===== config.mk =====
export PLATFORM = ihp-sg13g2
export DESIGN_NAME = distribute_in
export DESIGN_NICKNAME = d
export VERILOG_FILES = /design/src/rtl/distribute_in.sv
export SDC_FILE = /design/constraint.sdc
export NUM_CORES = 1
export LEC_CHECK = 0
export BUFFER_PORTS_ARGS = -buffer_cell sg13g2_buf_2
export CAP_MARGIN = 20
export CORE_AREA = 18 18 170 173
export CTS_BUF_LIST = sg13g2_buf_8
export CTS_CLUSTER_DIAMETER = 120
export DETAILED_ROUTE_END_ITERATION = 12
export DIE_AREA = 0 0 188 191
export MAX_ROUTING_LAYER = Metal4
export SYNTH_ARGS = -nofsm -noshare
export SYNTH_HDL_FRONTEND = slang
export SYNTH_SLANG_ARGS = --single-unit
export TNS_END_PERCENT = 10

===== constraint.sdc =====
create_clock -name clk -period 2 [get_ports clk]
set_input_delay 0.3 -clock clk [delete_from_list [all_inputs] [get_ports clk]]
set_output_delay 0.3 -clock clk [all_outputs]
set_load 0.01 [all_outputs]

===== src/rtl/distribute_in.sv =====
// +---------------------------------------------------------------------------+
// | Module   : distribute_in                                                  |
// | Function : routes activation groups and weight slices to MUL lanes       |
// |            through one-entry registered stages with valid/avail handshake |
// | Revision : 1.0  initial release                                           |
// +---------------------------------------------------------------------------+
`default_nettype none

module distribute_in #(
   parameter int NUM_DATA_INPUTS        = 1,
   parameter int GROUP_SIZE             = 2,
   parameter int DATA_WIDTH             = 8,
   parameter int NUM_DATA_OUTPUTS       = 1,
   parameter int LOG_MAX_ITERS          = 4,
   parameter int LOG_MAX_READS_PER_ITER = 8
) (
   input  logic                                               clk,
   input  logic                                               rst,
   input  logic                                               configure,
   input  logic                                               conf_mode,
   input  logic [LOG_MAX_ITERS-1:0]                           num_iters,
   input  logic [LOG_MAX_READS_PER_ITER-1:0]                  num_reads_per_iter,
   input  logic [NUM_DATA_INPUTS*GROUP_SIZE*DATA_WIDTH-1:0]   act_data_in,
   input  logic [NUM_DATA_INPUTS-1:0]                         act_valid_in,
   output logic [NUM_DATA_INPUTS-1:0]                         act_avail_out,
   input  logic [NUM_DATA_OUTPUTS*DATA_WIDTH-1:0]             weights_data_in,
   input  logic                                               weights_valid_in,
   output logic                                               weights_avail_out,
   output logic [NUM_DATA_OUTPUTS*GROUP_SIZE*DATA_WIDTH-1:0]  data_out,
   output logic [NUM_DATA_OUTPUTS-1:0]                        valid_out,
   input  logic [NUM_DATA_OUTPUTS-1:0]                        avail_in,
   output logic [NUM_DATA_OUTPUTS*DATA_WIDTH-1:0]             weights_data_out,
   output logic [NUM_DATA_OUTPUTS-1:0]                        weights_valid_out,
   input  logic [NUM_DATA_OUTPUTS-1:0]                        weights_avail_in
);

   localparam int c_GW = GROUP_SIZE * DATA_WIDTH;
   localparam int c_TW = LOG_MAX_ITERS + LOG_MAX_READS_PER_ITER;

   localparam logic [0:0] c_IDLE = 1'b0;
   localparam logic [0:0] c_RUN  = 1'b1;

   localparam logic [c_TW-1:0] c_ONE = c_TW'(1);

   logic [0:0]                        r_state;
   logic                              r_mode;
   logic [c_TW-1:0]                   r_total;
   logic [c_TW-1:0]                   r_act_cnt;
   logic [c_TW-1:0]                   r_wt_cnt;
   logic [NUM_DATA_OUTPUTS-1:0]       r_valid;
   logic [NUM_DATA_OUTPUTS-1:0]       r_wvalid;
   logic [NUM_DATA_OUTPUTS*c_GW-1:0]  r_data;
   logic [NUM_DATA_OUTPUTS*DATA_WIDTH-1:0] r_wdata;

   logic                              w_run;
   logic                              w_act_done;
   logic                              w_wt_done;
   logic [NUM_DATA_OUTPUTS-1:0]       w_free;
   logic [NUM_DATA_OUTPUTS-1:0]       w_wfree;
   logic                              w_all_free;
   logic                              w_all_wfree;
   logic                              w_act0_xfer;
   logic                              w_wt_load;
   logic [NUM_DATA_OUTPUTS-1:0]       w_act_load;
   logic [NUM_DATA_OUTPUTS*c_GW-1:0]  w_act_src;
   logic [c_TW-1:0]                   w_new_total;
   logic                              w_lanes_empty;

   assign w_new_total   = c_TW'(num_iters) * c_TW'(num_reads_per_iter);
   assign w_run         = (r_state == c_RUN);
   assign w_act_done    = (r_act_cnt == r_total);
   assign w_wt_done     = (r_wt_cnt == r_total);
   assign w_lanes_empty = ~(|r_valid) & ~(|r_wvalid);

   // A lane can accept when empty, or when its current word leaves this cycle.
   assign w_free      = ~r_valid  | avail_in;
   assign w_wfree     = ~r_wvalid | weights_avail_in;
   assign w_all_free  = &w_free;
   assign w_all_wfree = &w_wfree;

   assign w_act0_xfer       = act_valid_in[0] & act_avail_out[0];
   assign weights_avail_out = w_run & ~w_wt_done & w_all_wfree;
   assign w_wt_load         = weights_valid_in & weights_avail_out;

   generate
      for (genvar i = 0; i < NUM_DATA_INPUTS; i++) begin : g_act_avail
         if (i == 0) begin : g_in0
            assign act_avail_out[i] = w_run & ~w_act_done & (r_mode ? w_free[0] : w_all_free);
         end else if (i < NUM_DATA_OUTPUTS) begin : g_own
            assign act_avail_out[i] = w_run & ~w_act_done & r_mode & w_free[i];
         end else begin : g_none
            assign act_avail_out[i] = 1'b0;
         end
      end

      for (genvar j = 0; j < NUM_DATA_OUTPUTS; j++) begin : g_lane_src
         if (j < NUM_DATA_INPUTS) begin : g_own
            assign w_act_load[j] = r_mode ? (act_valid_in[j] & act_avail_out[j]) : w_act0_xfer;
            assign w_act_src[j*c_GW +: c_GW] = r_mode ? act_data_in[j*c_GW +: c_GW]
                                                      : act_data_in[0 +: c_GW];
         end else begin : g_bcast
            assign w_act_load[j] = ~r_mode & w_act0_xfer;
            assign w_act_src[j*c_GW +: c_GW] = act_data_in[0 +: c_GW];
         end
      end
   endgenerate

   always_ff @(posedge clk or negedge rst) begin
      if (!rst) begin
         r_state   <= c_IDLE;
         r_mode    <= 1'b0;
         r_total   <= '0;
         r_act_cnt <= '0;
         r_wt_cnt  <= '0;
      end else if (configure) begin
         r_mode    <= conf_mode;
         r_total   <= w_new_total;
         r_act_cnt <= '0;
         r_wt_cnt  <= '0;
         r_state   <= (w_new_total == '0) ? c_IDLE : c_RUN;
      end else begin
         if (w_act0_xfer) begin
            r_act_cnt <= r_act_cnt + c_ONE;
         end
         if (w_wt_load) begin
            r_wt_cnt <= r_wt_cnt + c_ONE;
         end
         if (w_run && w_act_done && w_wt_done && w_lanes_empty) begin
            r_state <= c_IDLE;
         end
      end
   end

   // A load wins over a drain so back-to-back transfers keep valid high.
   always_ff @(posedge clk or negedge rst) begin
      if (!rst) begin
         r_valid  <= '0;
         r_wvalid <= '0;
         r_data   <= '0;
         r_wdata  <= '0;
      end else if (configure) begin
         r_valid  <= '0;
         r_wvalid <= '0;
         r_data   <= '0;
         r_wdata  <= '0;
      end else begin
         for (int j = 0; j < NUM_DATA_OUTPUTS; j++) begin
            if (w_act_load[j]) begin
               r_valid[j]                <= 1'b1;
               r_data[j*c_GW +: c_GW]    <= w_act_src[j*c_GW +: c_GW];
            end else if (avail_in[j]) begin
               r_valid[j]                <= 1'b0;
            end
            if (w_wt_load) begin
               r_wvalid[j]                         <= 1'b1;
               r_wdata[j*DATA_WIDTH +: DATA_WIDTH] <= weights_data_in[j*DATA_WIDTH +: DATA_WIDTH];
            end else if (weights_avail_in[j]) begin
               r_wvalid[j]                         <= 1'b0;
            end
         end
      end
   end

   assign data_out          = r_data;
   assign valid_out         = r_valid;
   assign weights_data_out  = r_wdata;
   assign weights_valid_out = r_wvalid;

endmodule

`default_nettype wire


Yosys cells after proc, flatten, opt, wreduce, memory -nomap -nowiden
Cells that the tools add are included.
- flip-flop bits (word level): 63
- input port bits: 44
- output and inout bits: 28
- word-level logic and storage cells: 52
- $add $sub $neg: 2
- multipliers: 1
- eq/ne operators: 2
- multiplexer cells: 17
- bitwise gates (word level): 13
- reduce and logical (&&, ||, !) cells: 9
- operator list (operator ; count):
    two-way mux 12 bit ; 4
    two-way mux 16 bit ; 2
    adder 12 x 1 -> 12 bit (second input constant) ; 2
    == test 12 bit ; 2
    two-way mux 8 bit ; 2
    zero test 12 bit ; 1
    multiplier 4 x 8 -> 12 bit ; 1
    two-way mux 1 bit ; 9
    bitwise AND 1 bit ; 7
    nonzero test 2 bit ; 3
    nonzero test 3 bit ; 2
    inverter 1 bit ; 4
    logical AND 1 bit ; 3
    OR 1 bit ; 2

Logic depth before layout (Yosys ltp)
Gate-level depths: netlist of run 1.
- word-level depth: 7
- depth in mapped cells: 16
- mapped depth without buffers: 11

Worst setup path after synthesis of run 1
OpenSTA, ideal clock, no wires.
- path type: in2reg
- from: input num_reads_per_iter[2]
- to: register r_state
- setup time: 0.122 ns
- data arrival time: 1.930 ns
- data required time: 1.878 ns
- path slack: -0.052 ns
- stages on the path: 15
- path buffers: 4
- cells stage by stage: buf_8 buf_8 a22oi_1 o21ai_1 xnor2_1 xnor2_1 o21ai_1 nand4_1 buf_4 a221oi_1 or2_1 buf_8 mux2_1 or4_1 a21oi_2
- cells in the longest elaborated chain, start to end: 4
- ends and longest elaborated chain (element ; RTL line ; text):
    start: declaration ; 22 ; input logic [LOG_MAX_READS_PER_ITER-1:0] num_reads_per_iter,
    multiplier 4 x 8 -> 12 bit ; 69 ; assign w_new_total = c_TW'(num_iters) * c_TW'(num_reads_per_iter);
    zero test 12 bit ; 120 ; r_state <= (w_new_total == '0) ? c_IDLE : c_RUN;
    two-way mux 1 bit ; 120 ;
    two-way mux 1 bit ; 115 ; end else if (configure) begin
    end signal: assignment ; 110 ; r_state <= c_IDLE;
    end signal: assignment ; 120 ;
    end signal: assignment ; 129 ; r_state <= c_IDLE;
    end: declaration ; 45 ; logic [0:0] r_state;
No other way between the ends.
A chain may end at the register's enable or synchronous reset.

Final worst setup path of run 1
- from: input num_reads_per_iter[2]
- to: register r_total[8]
- cells in the longest elaborated chain, start to end: 1
- ends and longest elaborated chain (element ; RTL line ; text):
    multiplier 4 x 8 -> 12 bit ; 69 ;
    end signal: assignment ; 117 ; r_total <= w_new_total;
    end: declaration ; 47 ; logic [c_TW-1:0] r_total;
No other way between the ends.

==> results.md, run 1 <==
* Outcome: complete, but fails checks
* Failing checks: fanout limit
* # Taps at 0
* Pwr Density at 366 nW/um^2
* CP Depth at 15
* ANT nets after route at 0
* Highest clock rate at 522 MHz
* Required @ worst endpoint at 2.10 ns
* Final non-filler cell area at 9430 sq um
* Rel. slew slack at 0.871
* Worst hold slack at 0.255 ns
* Synthesis Warnings at 1
* Pin count of the biggest net entering global routing at 17
* Critical Path Sink Type: flip-flop
* Vias at 3,985
* Worst hold stages at 3
* R2R depth at 11
* Nets@finish at 749
* Total GRT Usage at 0.0794
* Max-fanout violation count at 1
* Area contributors post-synth: dfrbpq_1 (39%), xnor2_1 (9.6%), nand2_1 (8.2%)
* Fin crit period at 1.92 ns
* Worst setup SP type: primary input
* FF+latch count, synth at 63
* Share of the synthesized area in the top cell type at 0.392
* 1st-iter DRT viols at 147
* Placed Cells at 683
* Post-synthesis sequential area ratio at 0.392
* Routed wire length at 15.0 mm
* Post-Layout Cell Count at 704
* Setup tns final at 0 ns
* Mean Syn Cell Area at 14.9 sq um
* CP Class: in -> reg
* Cell Area, Synth at 7880 sq um
* Max Cap Viol at 0
* Top_reg_cell synth: dfrbpq_1
* Die area at 35,900 sq um
* Detailed Place HPWL at 12.4 mm
* H-tree levels at 4
* Initial antenna violation count at 0
* Clock Sinks at 63
* Crit path DAT at 2.02 ns
* Avg Vias per Cell at 5.66
* Worst-path clk slew at 0.03 ns
* Slew Viols, Final at 0
* Clock insertion delay at the later pin of the skew report at 0.22 ns
* Core Region at 22,900 sq um
* RSZ-0062 raised after global routing: true
* Buffers and inverters on the worst path at 4
* Nets in the synthesized netlist at 571
* Slew @ Worst Pin at 0.324 ns
* Placed cell area at 8990 sq um
* Post-Synthesis Cells at 527
* Initial Util at 0.344
* DR pass1 iterations at 4
* DR WL/cell at 21.3 um
* Pwr Total at 0.00345 W
* Synth cell types at 35
* CTS tree: done
* Critical path's top delay family: simple AND/OR/NAND/NOR gates
* Slowest stage delay, CP at 0.18 ns
* Chip Height at 191 um
* Synth area leader: dfrbpq_1
* Crit path max-delay cell type: xor2_1
* First-pass GRT wire length at 24.7 mm
* Crit path cell chain: buf_2 > xor2_1 > nand2_1 > a221oi_1 > buf_2 > buf_1 > nor2_2 > nand2_1 > nand4_1 > a221oi_1 > or2_2 > buf_1 > xor2_1 > xnor2_1 > mux2_1
* Worst-path fanout max at 8
* IO Count at 72
* Hold_buf cts at 0
* Layout area overhead at 19.7%
* Grt ovf at 0
* TritonCTS buffer count at 17
* Lkg Pwr at 890 nW
* Commonest non-fill, non-tap cell in the layout: buf_1
* Skew final at 0.00507 ns
* Ratio of cells with drive above 1 in the final layout at 0.153
* Hold Path Class: in -> reg
* Diode count at 0
* Clock Tree Buf Depth at 2
* Root Buffer: buf_8
* IO buf count at 70
* Post-route DRC at 0
* Die Wd at 188 um
* Post-route clock period utilization at 0.959
* Last weighted congestion value of the routability-driven placer at 0.687
* Most frequent cells in the layout: buf_1 (111), nand2_1 (89), buf_2 (81)
* Setup Viol. Count Final at 0
* Hold Fails Final Rpt at 0
* Vias in the first global route at 4,129
* # rows at 40
* Max rail drop VDD at 3370 uV
metal layers:
layer   wire (um)  vias to the layer above  track usage
Metal4        250                        0            0
Metal1          -                     2163            -
Metal5          0                        -            -
Metal3       6660                       54       0.0892
Metal2       8060                     1768        0.146
cell families after synthesis:
group,after synthesis,synth area share
muxes,19,0.0438
AOI/OAI and AO/OA,80,0.0999
DFF,63,0.392
xor gates and xnor gates,82,0.151
and+or+nand+nor,231,0.246
buffers and inverters,52,0.0670
cell type report:
| cell class | instances | area, sq um |
|---|---|---|
| Multi-Input combinational cell | 412 | 4280 |
| Timing Repair Buffer | 193 | 1560 |
| Fill cell | 1446 | 13500 |
| Sequential cell | 63 | 3090 |
| Clock buffer | 17 | 401 |
| Clock inverter | 1 | 5.44 |
| Inverter | 18 | 98.0 |
what timing repair did:
item                                    4_1_cts  5_1_grt
resized for setup                             0        3
setup buffers                                 2        1
pin swaps                                     0        4
endpoints found under the setup margin        1        6
cells in the mapped netlist, types with 2 or more instances:
cell	number
buf_8	7
buf_1	18
nor2b_1	12
nand2b_1	6
and2_1	7
nor3_1	11
a221oi_1	4
xor2_1	30
mux2_1	19
nand3b_1	5
or2_1	7
a21o_1	4
o21ai_1	24
buf_4	3
a22oi_1	11
inv_1	18
nand4_1	15
dfrbpq_1	63
a21oi_1	36
nor4_1	4
nand2_1	89
buf_2	5
nor3_2	2
or3_1	2
nor2_1	49
xnor2_1	52
nand3_1	16
where the power goes:
group | switching (W) | internal [W]
Combinational | 0.000308 | 0.000309
Clock | 0.000327 | 0.000617
Sequential | 0.0000623 | 0.00183
Total | 0.000698 | 0.00275
registers in the layout (all words and copies together) (netlist names):
register,flops
data_out,16
r_act_cnt,12
r_state,1
r_total,12
r_wt_cnt,12
valid_out,1
weights_data_out,8
weights_valid_out,1
path summary, 6_finish.rpt:
check / slack (ns) / startpoint / end
max in group asynchronous: 1.14 / rst / r_wt_cnt[5]$_DFFE_PN0P_
min reg2reg: 0.29 / data_out[12]$_DFFE_PN0P_ / data_out[12]$_DFFE_PN0P_
max reg2reg: 0.16 / r_wt_cnt[8]$_DFFE_PN0P_ / r_wt_cnt[11]$_DFFE_PN0P_
min: 0.26 / act_data_in[2] / data_out[2]$_DFFE_PN0P_
max: 0.08 / num_reads_per_iter[2] / r_total[8]$_DFFE_PN0P_
min in group asynchronous: 0.31 / rst / data_out[15]$_DFFE_PN0P_
through the flow:
stage	utilization	setup WS [ns]
floorplan	-	-0.0314
detailed placement	0.392	-0.242
global placement	0.392	-0.153
finish	0.411	0.0828
CTS	0.410	0.0401
global route	0.411	-0.0701
worst min-delay path: stages:
cell,delay [ns]
buf_2,0.06
nand2_1,0.03
a21oi_1,0.05
(Power assumes the default switching activity.)
==> inputs of run 2 (changes only) <==
--- a/config.mk
+++ b/config.mk
@@ -9,3 +9,3 @@
 export CAP_MARGIN = 20
-export CORE_AREA = 18 18 170 173
+export CORE_AREA = 24 24 176 179
 export CTS_BUF_LIST = sg13g2_buf_8
@@ -13,3 +13,3 @@
 export DETAILED_ROUTE_END_ITERATION = 12
-export DIE_AREA = 0 0 188 191
+export DIE_AREA = 0 0 200 203
 export MAX_ROUTING_LAYER = Metal4
--- a/constraint.sdc
+++ b/constraint.sdc
@@ -3,2 +3,2 @@
 set_output_delay 0.3 -clock clk [all_outputs]
-set_load 0.01 [all_outputs]
+set_load 0.05 [all_outputs]
==> results.md, run 2 (same netlist as run 1, synthesis figures left out) <==
* Outcome: complete, but fails checks
* Failing checks: fanout limit
* Worst-path fanout max at 8 (unchanged)
* Max FFs per register at 16 (unchanged)
* Most frequent cells in the layout: buf_1 (107), nand2_1 (89), buf_2 (83)
* Flop pwr share at 0.538 (-0.009)
* H-tree levels at 4 (unchanged)
* Int Pwr at 0.00276 W (+0.22%)
* Vias in the first global route at 4,035 (-2.3%)
* R2r setup slk at 0.16 ns (about the same)
* Initial Util at 0.344 (unchanged)
* Worst setup SP type: primary input
* Clock Sinks at 63 (unchanged)
* # rows at 40 (unchanged)
* Critical Path Sink Type: flip-flop
* Psw at 0.000751 W (+7.5%)
* First-pass GRT wire length at 24.4 mm (-1.2%)
* TritonCTS buffer count at 17 (unchanged)
* Avg Vias per Cell at 5.73 (+1.2%)
* IO Count at 72 (unchanged)
* Hold Path Class: in -> reg
* Post-route DRC at 0 (unchanged)
* Rel. slew slack at 0.894 (+0.0237)
* Placed Cells at 681 (-0.29%)
* Fin crit period at 1.94 ns (+0.0192 ns)
* Setup Viol. Count Final at 0 (unchanged)
* RSZ-0062 raised after global routing: true
* Combinational power share at 0.191 (+0.012)
* Initial antenna violation count at 0 (unchanged)
* Pwr Density at 371 nW/um^2 (+1.3%)
* Ratio of cells with drive above 1 in the final layout at 0.161 (+0.00710)
* Skew final at 0.00625 ns (+0.00118 ns)
* Required @ worst endpoint at 2.10 ns (about the same)
* Highest clock rate at 516 MHz (-0.99%)
* Hold Fails Final Rpt at 0 (unchanged)
* Last weighted congestion value of the routability-driven placer at 0.666 (-3.1%)
* Worst-path clk slew at 0.03 ns (about the same)
* Layout area overhead at 20.1%
* Lkg Pwr at 890 nW (about the same)
* # Taps at 0 (unchanged)
* Crit path DAT at 2.04 ns (+0.02 ns)
* Routed wire length at 15.3 mm (+1.9%)
* Hold_buf cts at 0 (unchanged)
* Detailed Place HPWL at 12.5 mm (+0.71%)
* Setup tns final at 0 ns (unchanged)
* Slew Viols, Final at 0 (unchanged)
* DR pass1 iterations at 4 (unchanged)
* Grt ovf at 0 (unchanged)
* Max Cap Viol at 0 (unchanged)
* Chip Height at 203 um (+6.3%)
* CP Class: in -> reg
* Max-fanout violation count at 1 (unchanged)
* Total GRT Usage at 0.0695 (-0.00985)
* Nets@finish at 749 (unchanged)
* Max rail drop VDD at 7210 uV (+110%)
* Die Wd at 200 um (+6.4%)
* Post-route clock period utilization at 0.968 (+0.00961)
* Sw frac at 0.214 (+0.0116)
* Fillers at 1,435 (-0.76%)
* Clock insertion delay at the later pin of the skew report at 0.22 ns (about the same)
* Pin count of the biggest net entering global routing at 17 (unchanged)
* DR WL/cell at 21.7 um (+1.9%)
* Root Buffer: buf_8
* Die area at 40,600 sq um (+13%)
* Core Region at 22,900 sq um (unchanged)
* Clock Tree Buf Depth at 2 (unchanged)
* Commonest non-fill, non-tap cell in the layout: buf_1
* Slew @ Worst Pin at 0.265 ns (-0.0595 ns)
* 1st-iter DRT viols at 153 (+4.1%)
* Clock power frac at 0.270 (-0.004)
* ANT nets after route at 0 (unchanged)
* Vias at 4,031 (+1.2%)
* IO buf count at 70 (unchanged)
* Diode count at 0 (unchanged)
* Post-Layout Cell Count at 704 (unchanged)
* CTS tree: done
-- run 2: cell count changes in the layout (fill, tap and decap cells not counted) --
cell | before | now
a21oi_2 | 1 | 2
buf_1 | 111 | 107
buf_2 | 81 | 83
buf_8 | 18 | 19
buf_4 | 0 | 1
a21oi_1 | 36 | 35
-- run 2: layout make-up --
class	instances	area (sq um)	share of cell area
clock inverter	1	5.44	0.000575
inverter	18	98.0	0.0104
timing repair buffer	193	1590	0.168
multi-input combinational	412	4280	0.452
sequential	63	3090	0.326
clock buffer	17	401	0.0424
-- run 2: worst paths after layout --
path,start,end,depth (start not counted)
min,act_data_in[0],data_out[0]$_DFFE_PN0P_,3
min reg2reg,data_out[11]$_DFFE_PN0P_,data_out[11]$_DFFE_PN0P_,2
max reg2reg,r_total[11]$_DFFE_PN0P_,r_wt_cnt[11]$_DFFE_PN0P_,12
max,num_iters[2],r_state$_DFFE_PN0P_,13
max in group asynchronous,rst,r_total[1]$_DFFE_PN0P_,4
min in group asynchronous,rst,r_act_cnt[7]$_DFFE_PN0P_,1
-- run 2: metrics by stage --
| step | hold slack (ns) | power, W | worst slack [ns] | utilization | instance area, sq um |
|---|---|---|---|---|---|
| 3_3_place_gp | 0.286 | 0.00255 | -0.185 | 0.392 | 8990 |
| 2_1_floorplan | 0.294 | 0.00237 | -0.0314 | - | 7880 |
| 3_5_place_dp | 0.291 | 0.00257 | -0.265 | 0.392 | 8990 |
| 6_report | 0.249 | 0.00351 | 0.0636 | 0.413 | 9460 |
| 4_1_cts | 0.235 | 0.00353 | 0.0328 | 0.410 | 9410 |
| 5_1_grt | 0.235 | 0.00365 | -0.0928 | 0.413 | 9460 |
-- run 2: power by group through the flow --
stage	Sequential, W	Combinational, W	Clock (W)
5_1_grt	0.00190	0.000744	0.00101
3_3_place_gp	0.00190	0.000651	0
4_1_cts	0.00189	0.000671	0.000962
2_1_floorplan	0.00194	0.000430	0
6_report	0.00189	0.000672	0.000949
3_5_place_dp	0.00191	0.000667	0
-- run 2: worst max-delay path, cell delays in order --
cell and delay, ns:
buf_2 0.10, nand2_1 0.07, mux2_1 0.17, a221oi_1 0.25
buf_1 0.13, nor2_2 0.05, nand3_1 0.04, nand4_1 0.17
a221oi_1 0.21, or2_2 0.16, mux2_1 0.17, or4_1 0.17
a21oi_2 0.06
-- run 2: timing repair --
item,in CTS,in global routing
hold endpoints to repair,0,0
pin swaps,0,12
setup endpoints to repair,2,9
resized for setup,0,7
setup buffers,2,3
-- run 2: layer usage --
| metal | wire length [um] | vias up | global-route usage |
|---|---|---|---|
| Metal3 | 7060 | 76 | 0.0824 |
| Metal1 | - | 2162 | - |
| Metal5 | 0 | - | - |
| Metal4 | 393 | 0 | 0.000536 |
| Metal2 | 7810 | 1793 | 0.123 |
